--- config.mk ---
export PLATFORM = ihp-sg13g2
export DESIGN_NAME = coherence_bus_ctrl
export DESIGN_NICKNAME = d
export VERILOG_FILES = /design/src/rtl/coherence_bus_ctrl.sv
export SDC_FILE = /design/constraint.sdc
export NUM_CORES = 1
export LEC_CHECK = 0
export BUFFER_PORTS_ARGS = -buffer_cell sg13g2_buf_4
export CORE_ASPECT_RATIO = 0.75
export CORE_MARGIN = 24
export CORE_UTILIZATION = 35
export DETAILED_ROUTE_END_ITERATION = 8
export GPL_TIMING_DRIVEN = 0
export PLACE_DENSITY = 0.75
export SETUP_SLACK_MARGIN = 0.2
export SLEW_MARGIN = 20
export SYNTH_ARGS = -nofsm -noshare
export SYNTH_HDL_FRONTEND = slang
export SYNTH_SLANG_ARGS = --single-unit
--- constraint.sdc ---
create_clock -name CLK -period 1.2 [get_ports CLK]
set_clock_uncertainty 0.05 [all_clocks]
set_input_delay 0.18 -clock CLK [delete_from_list [all_inputs] [get_ports CLK]]
set_output_delay 0.18 -clock CLK [all_outputs]
set_load 0.02 [all_outputs]
--- src/rtl/coherence_bus_ctrl.sv ---
// rtl/coherence_bus_ctrl.sv - two-CPU MSI snoop controller arbitrating both caches onto one single-word RAM port
// Optional macro CC_C2C_EN: requester is served from the supplier's data while RAM is updated.
module coherence_bus_ctrl #(
  parameter int CPUS   = 2,
  parameter int WORD_W = 32
) (
  input  logic                         CLK,
  input  logic                         RST,
  input  logic [CPUS-1:0]              iREN,
  input  logic [CPUS-1:0]              dREN,
  input  logic [CPUS-1:0]              dWEN,
  input  logic [CPUS-1:0]              ccwrite,
  input  logic [CPUS-1:0]              cctrans,
  input  logic [CPUS-1:0][WORD_W-1:0]  iaddr,
  input  logic [CPUS-1:0][WORD_W-1:0]  daddr,
  input  logic [CPUS-1:0][WORD_W-1:0]  dstore,
  output logic [CPUS-1:0]              iwait,
  output logic [CPUS-1:0]              dwait,
  output logic [CPUS-1:0][WORD_W-1:0]  iload,
  output logic [CPUS-1:0][WORD_W-1:0]  dload,
  output logic [CPUS-1:0]              ccwait,
  output logic [CPUS-1:0]              ccinv,
  output logic [CPUS-1:0][WORD_W-1:0]  ccsnoopaddr,
  input  logic [WORD_W-1:0]            ramload,
  input  logic [1:0]                   ramstate,
  output logic [WORD_W-1:0]            ramaddr,
  output logic [WORD_W-1:0]            ramstore,
  output logic                         ramREN,
  output logic                         ramWEN
);

  localparam logic [1:0] RAM_ACCESS = 2'd2;

  typedef enum logic [2:0] {IDLE, IFETCH, DWB, SNOOP, C2C, RAMRD} state_t;

  state_t state_q, state_d;
  logic   r_q, r_d;
  logic   last_q, last_d;
  logic   o;
  logic   access;

  assign o      = ~r_q;
  assign access = (ramstate == RAM_ACCESS);

  // On a tie the CPU that did not win last time gets the grant.
  function automatic logic pick(input logic [CPUS-1:0] req, input logic last);
    if (req == 2'b11) return ~last;
    return req[1];
  endfunction

  always_ff @(posedge CLK or posedge RST) begin
    if (RST) begin
      state_q <= IDLE;
      r_q     <= 1'b0;
      last_q  <= 1'b1;
    end else begin
      state_q <= state_d;
      r_q     <= r_d;
      last_q  <= last_d;
    end
  end

  always_comb begin
    state_d     = state_q;
    r_d         = r_q;
    last_d      = last_q;
    iwait       = '1;
    dwait       = '1;
    iload       = '0;
    dload       = '0;
    ccwait      = '0;
    ccinv       = '0;
    ccsnoopaddr = '0;
    ramaddr     = '0;
    ramstore    = '0;
    ramREN      = 1'b0;
    ramWEN      = 1'b0;
    case (state_q)
      IDLE: begin
        if (|dWEN) begin
          r_d     = pick(dWEN, last_q);
          last_d  = r_d;
          state_d = DWB;
        end else if (|dREN) begin
          r_d     = pick(dREN, last_q);
          last_d  = r_d;
          state_d = SNOOP;
        end else if (|iREN) begin
          r_d     = pick(iREN, last_q);
          last_d  = r_d;
          state_d = IFETCH;
        end
      end
      IFETCH: begin
        ramREN       = 1'b1;
        ramaddr      = iaddr[r_q];
        iload[r_q]   = ramload;
        if (access) begin
          iwait[r_q] = 1'b0;
          state_d    = IDLE;
        end
      end
      DWB: begin
        ramWEN       = 1'b1;
        ramaddr      = daddr[r_q];
        ramstore     = dstore[r_q];
        if (access) begin
          dwait[r_q] = 1'b0;
          state_d    = IDLE;
        end
      end
      SNOOP: begin
        ccwait[o]      = 1'b1;
        ccsnoopaddr[o] = daddr[r_q];
        ccinv[o]       = ccwrite[r_q];
        if (cctrans[o]) state_d = dWEN[o] ? C2C : RAMRD;
      end
      C2C: begin
        // The snooped cache stays blocked until its dirty word has reached RAM.
        ccwait[o]      = 1'b1;
        ccsnoopaddr[o] = daddr[r_q];
        ccinv[o]       = ccwrite[r_q];
        ramWEN         = 1'b1;
        ramaddr        = daddr[o];
        ramstore       = dstore[o];
`ifdef CC_C2C_EN
        dload[r_q]     = dstore[o];
        if (access) begin
          dwait[r_q] = 1'b0;
          dwait[o]   = 1'b0;
          state_d    = IDLE;
        end
`else
        if (access) begin
          dwait[o] = 1'b0;
          state_d  = RAMRD;
        end
`endif
      end
      RAMRD: begin
        ramREN       = 1'b1;
        ramaddr      = daddr[r_q];
        dload[r_q]   = ramload;
        if (access) begin
          dwait[r_q] = 1'b0;
          state_d    = IDLE;
        end
      end
      default: state_d = IDLE;
    endcase
  end

endmodule
==> results.toml, run 1 <==
[outcome]
status = "did not finish"
lastStage = "clock tree synthesis (4_1_cts)"
error = "[ERROR DPL-0038] Utilization greater than 100%, impossible to legalize"

[logic_synthesis]
synth_seq_cells = 5
netlist_area_um2 = 7570
synth-seq-area-share = 0.0324
synth_compound_area_frac = 0.349
synth_mux_area_frac = 0.113
ys_types = 31
yosys.area_share.xor_xnor = 0.00192
postSynthAreaPerCell_um2 = 11.7
synth_comb_area_leader = "compound AO/OA/AOI/OAI gates"
yosys.area_share.simple = 0.327
syn_inst = 648
synth_nets = 886
yosys_warnings = 1

[floorplanning]
start_util = 0.358
die_y_um = 175
fp-row-count = 33
die_w_um = 218
ios = 504

[clocking]
clock_path_buffers = 2
cts_buffers = 3
post_cts.repair.setup_buffers = 63
cts_hold_buf = 0
cts.sinks = 5
root_buffer = "buf_8"
cts_resized = 492
cts_max_level = 1

[placement]
place_hpwl_mm = 46.1
portBuffers = 503
gp_congestion = 0.683
==> logic make-up after synthesis <==
family | Yosys count
AO/OA/AOI/OAI | 231
AND/OR/NAND/NOR | 273
buffers and inverters | 91
XOR/XNOR | 1
multiplexers | 47
flip-flops | 5
==> cell usage after synthesis <==
cell type,count,share of area
nor4_1,2,0.0029
nor2b_2,4,0.0067
buf_4,7,0.013
a21oi_1,58,0.070
buf_2,28,0.034
a22oi_1,66,0.095
xor2_1,1,0.0019
buf_16,2,0.012
a21oi_2,2,0.0038
inv_1,5,0.0036
nand3_1,2,0.0024
nand2_2,1,0.0014
a221oi_1,75,0.14
nor2_1,6,0.0058
nor4_2,1,0.0029
nor2b_1,4,0.0048
nand2b_1,5,0.0060
dfrbpq_1,5,0.032
and3_1,2,0.0034
nor2_2,1,0.0014
buf_8,31,0.097
buf_1,17,0.016
nand3b_1,2,0.0034
inv_2,1,0.00096
mux2_1,47,0.11
and2_1,196,0.23
o21ai_1,27,0.032
nand2_1,23,0.022
or3_1,1,0.0017
or2_1,23,0.028
a21o_1,3,0.0050
==> per-stage QoR <==
step	utilization	cell area (um2)	setup TNS [ns]	setup slack, ns	cells
after detailed placement	0.783	16600	-134.32	-0.815	1224
after global placement	0.758	16000	-14.22	-0.187	1151
after floorplan	-	8720	-0.960	-0.0466	648
==> run 2: changes to the inputs <==
--- a/config.mk
+++ b/config.mk
@@ -6,13 +6,11 @@
 export NUM_CORES = 1
 export LEC_CHECK = 0
 export BUFFER_PORTS_ARGS = -buffer_cell sg13g2_buf_4
-export CORE_ASPECT_RATIO = 0.75
 export CORE_MARGIN = 24
-export CORE_UTILIZATION = 35
+export CORE_UTILIZATION = 20
 export DETAILED_ROUTE_END_ITERATION = 8
 export GPL_TIMING_DRIVEN = 0
-export PLACE_DENSITY = 0.75
-export SETUP_SLACK_MARGIN = 0.2
+export PLACE_DENSITY_LB_ADDON = 0.15
 export SLEW_MARGIN = 20
 export SYNTH_ARGS = -nofsm -noshare
 export SYNTH_HDL_FRONTEND = slang
==> results.toml, run 2 <==
[outcome]
status = "complete, but fails checks"
violations = "setup timing"

[power]
clockPowerShare = 0.016
powerDensity_nw_per_um2 = 758
seqPwrFrac = 0.025
swShare = 0.432
p_switching_mw = 6.63
power_leakage_nw = 1360
total_power_mw = 15.4
ir_worst_vdd_v = 0.0128
intPower_mw = 8.72
combPwrFrac = 0.959

[cells_and_area]
regMostFlops = "state_q"
final_area_um2 = 20300
syn2layout_area_growth_pct = 168
top_regs = "state_q x3, last_q x1, r_q x1"
final_cell_mix = "buf_4, buf_8, and2_1, a221oi_1, a22oi_1"
largest_reg_flops = 3
n_fill_cell = 2081
n_antenna_cell = 0
final_net_count = 1522
final_core_util = 0.551
final_layout_size_suffix_gt1_frac = 0.579
layout_commonest_cell = "buf_4"
stdcell_count = 1283

[clocking]
cts_tree = "built"
cts_max_level = 1
cts.sinks = 5
cts_buffers = 3
worst_setup_hold_path_clk_slew_ns = 0.02
clock_path_buffers = 2
root_buffer = "buf_8"
clk_latency_ns = 0.12

[setup_path]
r2r_slack_ns = -0.02
endpoint = "ramaddr[16]"
start_kind = "flop"
crit_start = "state_q[0]$_DFFE_PP0P_"
cp_data_required_time_ns = 0.97
cp_max_fo = 8
reg2reg_depth = 9
arrival_ns = 1.28
cp-end-kind = "output port"
worstReg2RegEnd = "state_q[0]$_DFFE_PP0P_"
path_class = "reg -> out"
r2r-start = "state_q[0]$_DFFE_PP0P_"

[worst_hold_path]
hp-class = "reg -> reg"

[floorplanning]
ios = 504
taps = 0
start_util = 0.206
die_w_um = 243
die_y_um = 243
dieArea_um2 = 58800
fp-row-count = 50
core_um2 = 36700

[sta]
finalSetupViolCount = 266
slew_violations = 0
setup_ws_ns = -0.307
fmax_ghz = 0.663
hold_violations = 0
tightestPinTransition_ns = 0.360
fin_crit_sh = 1.26
post-route-min-period_ns = 1.51
slew_headroom = 0.856
drv_fanout = 0
rsz0062_at_grt = "true"

[logic_synthesis]
synth_nets = 886
synth_seq_cells = 5
ys_types = 31
yosys_warnings = 1
synth_area_leaders = "and2_1, a221oi_1, mux2_1"
synth_flop_cell = "dfrbpq_1"
synth-seq-area-share = 0.0324
synth_top_area_cell = "and2_1"
netlist_area_um2 = 7570
syn_inst = 648
synth_most_common_cell = "and2_1"
synth_top_cell_area_share = 0.235
postSynthAreaPerCell_um2 = 11.7
synth_common_cells = "and2_1, a221oi_1, a22oi_1"

[run]
drv_cap = 0

[placement]
place_hpwl_mm = 44.7
portBuffers = 503
dp_cells = 1224
dp_slack_ns = -0.858
gp_congestion = 0.661
placed_cell_area_um2 = 15400

[detailed_routing]
vias = 7543
viasPerCell = 5.88
routed_wl_mm = 52.6
first_iter_violations = 555
antenna_left = 0
drc_errors = 0
wl_metal3_mm = 23.0
wl_metal4_mm = 1.16
wl_metal2_mm = 28.5
first_pass_iters = 5
wl_per_cell_um = 41.0

[grt]
track_usage = 0.112
antenna_found_initial = 0
grt_max_degree = 9
grt_first_pass_wirelength_mm = 71.4
grt_pass1_vias = 7976
overflow = 0
## run 2: power groups by stage
stage | registers [mW] | clock network, mW | logic [mW]
6_report | 0.382 | 0.240 | 14.7
5_1_grt | 0.387 | 0.253 | 15.5
4_1_cts | 0.379 | 0.244 | 13.7
3_3_place_gp | 0.360 | 0 | 10.7
3_5_place_dp | 0.362 | 0 | 11.0
2_1_floorplan | 0.357 | 0 | 5.89
## run 2: cell families after synthesis
group	synth area share
simple gates	0.327
compound gates	0.349
buf+inv	0.176
mux	0.113
flops	0.0324
xor+xnor	0.00192
## run 2: critical path, stage by stage, from the launching register on
cell	delay, ns
dfrbpq_2	0.18
buf_8	0.08
nor2b_2	0.11
mux2_1	0.14
buf_8	0.11
buf_16	0.07
buf_16	0.07
a221oi_1	0.06
o21ai_1	0.17
buf_4	0.16
## run 2: per-stage QoR
stage / hold WS [ns] / setup TNS, ns
3_5_place_dp: 0.253 / -135.69
3_3_place_gp: 0.253 / -31.70
4_1_cts: 0.264 / -53.19
6_report: 0.260 / -60.07
5_1_grt: 0.270 / -77.58
2_1_floorplan: 0.241 / -0.969
## run 2: metal layers
layer / vias up / global-route usage / part of all wire
Metal5: - / 0 / 0.00013
Metal4: 2 / 0.00200 / 0.022
Metal3: 173 / 0.177 / 0.44
Metal2: 3707 / 0.280 / 0.54
Metal1: 3661 / - / -
## run 2: worst min-delay path by stage
stage	slack, ns	depth (start not counted)	endpoint	startpoint
after floorplan	0.24	1	last_q$_DFFE_PP1P_	last_q$_DFFE_PP1P_
after global placement	0.25	1	last_q$_DFFE_PP1P_	last_q$_DFFE_PP1P_
after detailed placement	0.25	1	last_q$_DFFE_PP1P_	last_q$_DFFE_PP1P_
after CTS	0.26	1	last_q$_DFFE_PP1P_	last_q$_DFFE_PP1P_
after global routing	0.27	1	last_q$_DFFE_PP1P_	last_q$_DFFE_PP1P_
final	0.26	1	last_q$_DFFE_PP1P_	last_q$_DFFE_PP1P_
## run 2: repair_timing
action	4_1_cts	5_1_grt
setup buffers	62	15
hold buffers	0	0
gates resized for setup	411	107
pin swaps	178	90
setup endpoints to repair	270	269
endpoints found under the hold margin	0	0
gates cloned	0	0
## run 2: final cells by class
type | count | area (um2) | area share
inverters | 6 | 39.9 | 0.00197
repair buffers | 639 | 11800 | 0.584
plain buffers | 77 | 1880 | 0.0926
clock buffers | 3 | 70.8 | 0.00349
clock inverters | 1 | 5.44 | 0.000269
multi-input cells | 552 | 6180 | 0.305
flip-flops and latches | 5 | 252 | 0.0125
Note: power is estimated with default switching activity, not from simulation.
==> run 3: changes to the inputs <==
--- a/config.mk
+++ b/config.mk
@@ -5,11 +5,10 @@
 export SDC_FILE = /design/constraint.sdc
 export NUM_CORES = 1
 export LEC_CHECK = 0
-export BUFFER_PORTS_ARGS = -buffer_cell sg13g2_buf_4
 export CORE_MARGIN = 24
 export CORE_UTILIZATION = 20
 export DETAILED_ROUTE_END_ITERATION = 8
-export GPL_TIMING_DRIVEN = 0
+export DONT_BUFFER_PORTS = 1
 export PLACE_DENSITY_LB_ADDON = 0.15
 export SLEW_MARGIN = 20
 export SYNTH_ARGS = -nofsm -noshare
==> results.toml, run 3 (synthesis gave the netlist of run 2 again) <==
[clocking]
cts_tree = "built"
cts_buffers = 3
cts.sinks = 5
clk_latency_ns = 0.12
root_buffer = "buf_8"
clock_path_buffers = 2
cts_max_level = 1
worst_setup_hold_path_clk_slew_ns = 0.02
cts_hold_buf = 0

[grt]
grt.metal4_usage = 0.00141
overflow = 0
use_metal3 = 0.133
grt_first_pass_wirelength_mm = 53.8
track_usage = 0.0831
top_usage_layer = "Metal2"
antenna_found_initial = 0
grt_max_degree = 9
grt_pass1_vias = 5763
grt_use_metal2 = 0.205

[cells_and_area]
largest_reg_flops = 3
final_cell_mix = "and2_2, buf_2, a221oi_1, buf_8, a22oi_1"
syn2layout_area_growth_pct = 56.0
final_layout_size_suffix_gt1_frac = 0.527
final_core_util = 0.321
n_antenna_cell = 0
final_net_count = 1082
top_regs = "state_q x3, last_q x1, r_q x1"
regMostFlops = "state_q"
layout_commonest_cell = "and2_2"

[sta]
post-route-min-period_ns = 1.45
drv_fanout = 0
whs_ns = 0.182
rsz0062_at_grt = "true"
setup_ws_ns = -0.247
hold_violations = 0
finalSetupViolCount = 241
fmax_ghz = 0.691
slew_headroom = 0.896
tightestPinTransition_ns = 0.261
fin_crit_sh = 1.21
slew_violations = 0

[placement]
place_hpwl_mm = 34.7
dp_slack_ns = -0.314
portBuffers = 0
gp_congestion = 0.676

[floorplanning]
fp-row-count = 50
dieArea_um2 = 58800
taps = 0
start_util = 0.206
die_y_um = 243
ios = 504
die_w_um = 243
core_um2 = 36700

[setup_path]
crit_path_max_incr_delay_ns = 0.21
r2r-start = "state_q[1]$_DFFE_PP0P_"
cp_max_fo = 8
path_class = "reg -> out"
crit_chain = "buf_1, nor2b_2, mux2_2, buf_8, buf_1, buf_8, a221oi_1, o21ai_1, buf_2"
cp_data_required_time_ns = 0.97
cp_slowest_cell = "dfrbpq_2"
start_kind = "flop"
crit_buf_inv = 5
arrival_ns = 1.22
crit_start = "state_q[1]$_DFFE_PP0P_"
cp_top_family = "buffers and inverters"
cp-end-kind = "output port"

[power]
power_leakage_nw = 1690
clockPowerShare = 0.020
seqPwrFrac = 0.033
intPower_mw = 6.55
ir_worst_vdd_v = 0.0113
combPwrFrac = 0.946
p_switching_mw = 5.62
swShare = 0.462
powerDensity_nw_per_um2 = 1030

[detailed_routing]
wl_metal3_mm = 17.8
first_pass_iters = 5
drc_errors = 0
wl_metal2_mm = 21.1
wl_metal4_mm = 1.18
first_iter_violations = 413
vias = 5876
routed_wl_mm = 40.1
antenna_left = 0
viasPerCell = 6.97
wl_per_cell_um = 47.5

[worst_hold_path]
hp-class = "in -> reg"
min-delay-start = "dWEN[1]"

[outcome]
status = "complete, but fails checks"
violations = "setup timing"

[run]
drv_cap = 0
-- run 3: cell types whose count changed in the layout (fill, tap and decap cells not counted), moves of 21 or more --
cell	previous run	this run
and2_2	17	188
and2_1	179	8
buf_1	39	60
buf_2	35	91
buf_4	357	16
buf_8	233	69
-- run 3: path summary, 6_finish.rpt --
| kind | endpoint | slack, ns | cells after the start |
|---|---|---|---|
| setup reg to reg | state_q[0]$_DFFE_PP0P_ | -0.23 | 14 |
| setup / recovery | ramaddr[12] | -0.25 | 9 |
| max in group asynchronous | r_q$_DFFE_PP0P_ | 0.82 | 1 |
| hold reg to reg | last_q$_DFFE_PP1P_ | 0.26 | 1 |
| hold / removal | r_q$_DFFE_PP0P_ | 0.18 | 2 |
| min in group asynchronous | state_q[1]$_DFFE_PP0P_ | 0.26 | 1 |
-- run 3: repair_timing --
| action | in CTS | in global routing |
|---|---|---|
| setup endpoints to repair | 264 | 268 |
| gates resized for setup | 302 | 74 |
| setup buffers | 32 | 21 |
| gates cloned | 0 | 0 |
| pin swaps | 173 | 92 |
-- run 3: cell type report --
type | instances | area [um2]
fillers | 2490 | 24900
multi-input cells | 552 | 6440
repair buffers | 276 | 5000
flip-flops and latches | 5 | 252
clock buffers | 3 | 70.8
inverters | 6 | 39.9
clock inverters | 1 | 5.44
-- run 3: routing by layer --
layer,up-vias,share of wire
Metal4,0,0.030
Metal1,2776,-
Metal3,207,0.44
Metal2,2893,0.53
Metal5,-,0
-- run 3: through the flow --
stage | cells | cell area, um2 | setup TNS (ns) | total power [mW]
floorplan | 648 | 7570 | -0.969 | 6.25
finish | 843 | 11800 | -32.62 | 12.2
CTS | 825 | 11000 | -30.01 | 10.8
global placement | 790 | 9280 | -15.05 | 9.39
detailed placement | 791 | 9290 | -21.29 | 9.48
global route | 843 | 11800 | -50.35 | 12.9
-- run 3: power groups by stage --
stage	sequential [mW]	combinational (mW)	clock [mW]
CTS	0.410	10.1	0.246
detailed placement	0.400	9.08	0
finish	0.405	11.5	0.246
global route	0.414	12.2	0.256
floorplan	0.357	5.89	0
global placement	0.393	9.00	0
-- run 3: worst register-to-register path: cells and delay by family (launching register included) --
kind            cells  stage delay, ns
mux                 1            0.10
buf+inv            10            0.70
flops               1            0.21
compound gates      1            0.06
simple gates        2            0.19
==> run 4: changes to the inputs <==
--- a/config.mk
+++ b/config.mk
@@ -5,10 +5,10 @@
 export SDC_FILE = /design/constraint.sdc
 export NUM_CORES = 1
 export LEC_CHECK = 0
+export BUFFER_PORTS_ARGS = -buffer_cell sg13g2_buf_4
 export CORE_MARGIN = 24
 export CORE_UTILIZATION = 20
 export DETAILED_ROUTE_END_ITERATION = 8
-export DONT_BUFFER_PORTS = 1
 export PLACE_DENSITY_LB_ADDON = 0.15
 export SLEW_MARGIN = 20
 export SYNTH_ARGS = -nofsm -noshare
==> constraint.sdc (replaced) <==
create_clock -name CLK -period 1.2 [get_ports CLK]
set_clock_uncertainty 0.05 [all_clocks]
set_input_delay 0.06 -clock CLK [delete_from_list [all_inputs] [get_ports CLK]]
set_output_delay 0.06 -clock CLK [all_outputs]
set_load 0.02 [all_outputs]
==> results.toml, run 4 (synthesis gave the netlist of run 2 again) <==
[power]
power_leakage_nw = 1400
powerDensity_nw_per_um2 = 748
total_power_mw = 14.3
ir_worst_vdd_v = 0.0303

[sta]
hold_violations = 0
setup_tns_ns = -10.68
fmax_ghz = 0.765
finalSetupViolCount = 231
rsz0062_at_grt = "true"
fin_crit_sh = 1.09
post-route-min-period_ns = 1.31
setup_ws_ns = -0.108
drv_fanout = 0
slew_violations = 0
slew_headroom = 0.886
tightestPinTransition_ns = 0.285

[detailed_routing]
drc_errors = 0
first_iter_violations = 429
wl_per_cell_um = 37.3
antenna_left = 0
first_pass_iters = 4
viasPerCell = 5.64
routed_wl_mm = 46.9
vias = 7104

[cells_and_area]
top_regs = "state_q x3, last_q x1, r_q x1"
final_net_count = 1498
largest_reg_flops = 3
n_antenna_cell = 0
final_core_util = 0.521
n_fill_cell = 2110
layout_commonest_cell = "buf_4"
stdcell_count = 1259
final_layout_size_suffix_gt1_frac = 0.543
final_cell_mix = "buf_4, buf_8, and2_1, a221oi_1, a22oi_1"
syn2layout_area_growth_pct = 153
regMostFlops = "state_q"
final_area_um2 = 19100

[setup_path]
path_class = "reg -> out"
crit_top_cell = "buf_8"
crit_path_max_incr_delay_ns = 0.21
cp_slowest_cell = "dfrbpq_2"
cp_data_required_time_ns = 1.09
start_kind = "flop"
cp_max_fo = 8
arrival_ns = 1.20
cp-end-kind = "output port"
crit_chain = "buf_2, buf_8, nor2b_2, nand2_2, a21oi_2, buf_8, buf_16, and2_1, buf_8"

[grt]
grt_max_degree = 9
grt_pass1_vias = 7465
antenna_found_initial = 0
track_usage = 0.0982
grt_first_pass_wirelength_mm = 63.3
overflow = 0

[placement]
placed_cell_area_um2 = 15700
gp_congestion = 0.639
place_hpwl_mm = 40.3
portBuffers = 503
dp_cells = 1223

[clocking]
cts.sinks = 5
cts_max_level = 1
clock_path_buffers = 2
worst_setup_hold_path_clk_slew_ns = 0.02
cts_buffers = 3
root_buffer = "buf_8"
clk_latency_ns = 0.12
cts_tree = "built"

[floorplanning]
taps = 0
fp-row-count = 50
core_um2 = 36700
die_y_um = 243
die_w_um = 243
ios = 504
dieArea_um2 = 58800
start_util = 0.206

[outcome]
status = "complete, but fails checks"
violations = "setup timing"

[worst_hold_path]
hp-class = "in -> reg"

[run]
drv_cap = 0
run 4: final cells by class:
type / instances / area, um2 / share of cell area
Sequential cell: 5 / 252 / 0.0132
Clock inverter: 1 / 5.44 / 0.000285
Inverter: 6 / 34.5 / 0.00180
Timing Repair Buffer: 692 / 12700 / 0.662
Clock buffer: 3 / 70.8 / 0.00370
Multi-Input combinational cell: 552 / 6100 / 0.319
run 4: worst paths after layout:
path                       depth (start not counted)                    from                     end  slack, ns
max in group asynchronous                          2                     RST         r_q$_DFFE_PP0P_       0.86
setup reg to reg                                   6  state_q[0]$_DFFE_PP0P_  state_q[0]$_DFFE_PP0P_       0.04
setup / recovery                                   9  state_q[2]$_DFFE_PP0P_         ccsnoopaddr[29]      -0.11
hold / removal                                     3                 dWEN[1]         r_q$_DFFE_PP0P_       0.16
hold reg to reg                                    1      last_q$_DFFE_PP1P_      last_q$_DFFE_PP1P_       0.26
min in group asynchronous                          2                     RST  state_q[1]$_DFFE_PP0P_       0.22
run 4: timing repair:
| action | 4_1_cts | 5_1_grt |
|---|---|---|
| gates resized for setup | 172 | 177 |
| setup buffers | 28 | 19 |
| setup endpoints to repair | 251 | 268 |
| hold buffers | 0 | 0 |
| pin swaps | 141 | 112 |
run 4: metal layers:
layer | up-vias | track usage | wire, um
Metal1 | 3612 | - | -
Metal2 | 3366 | 0.247 | 25900
Metal3 | 124 | 0.153 | 20100
Metal4 | 2 | 0.00222 | 907
Metal5 | - | 0 | 5
run 4: power breakdown:
group / switching, mW / internal, mW
Clock: 0.0599 / 0.186
Combinational: 5.94 / 7.72
Sequential: 0.0500 / 0.342
Total: 6.05 / 8.24
run 4: metrics by stage:
stage | hold WS (ns) | setup WS, ns
2_1_floorplan | 0.166 | 0.0730
3_3_place_gp | 0.251 | -0.0342
3_5_place_dp | 0.252 | -0.0879
4_1_cts | 0.154 | -0.0904
5_1_grt | 0.179 | -0.193
6_report | 0.157 | -0.108
run 4: critical path: cells and delay by family, from the launching register on:
family | cells | cell delay (ns)
AOI/OAI and AO/OA | 1 | 0.11
DFF | 1 | 0.21
buffers and inverters | 5 | 0.45
and+or+nand+nor | 3 | 0.30
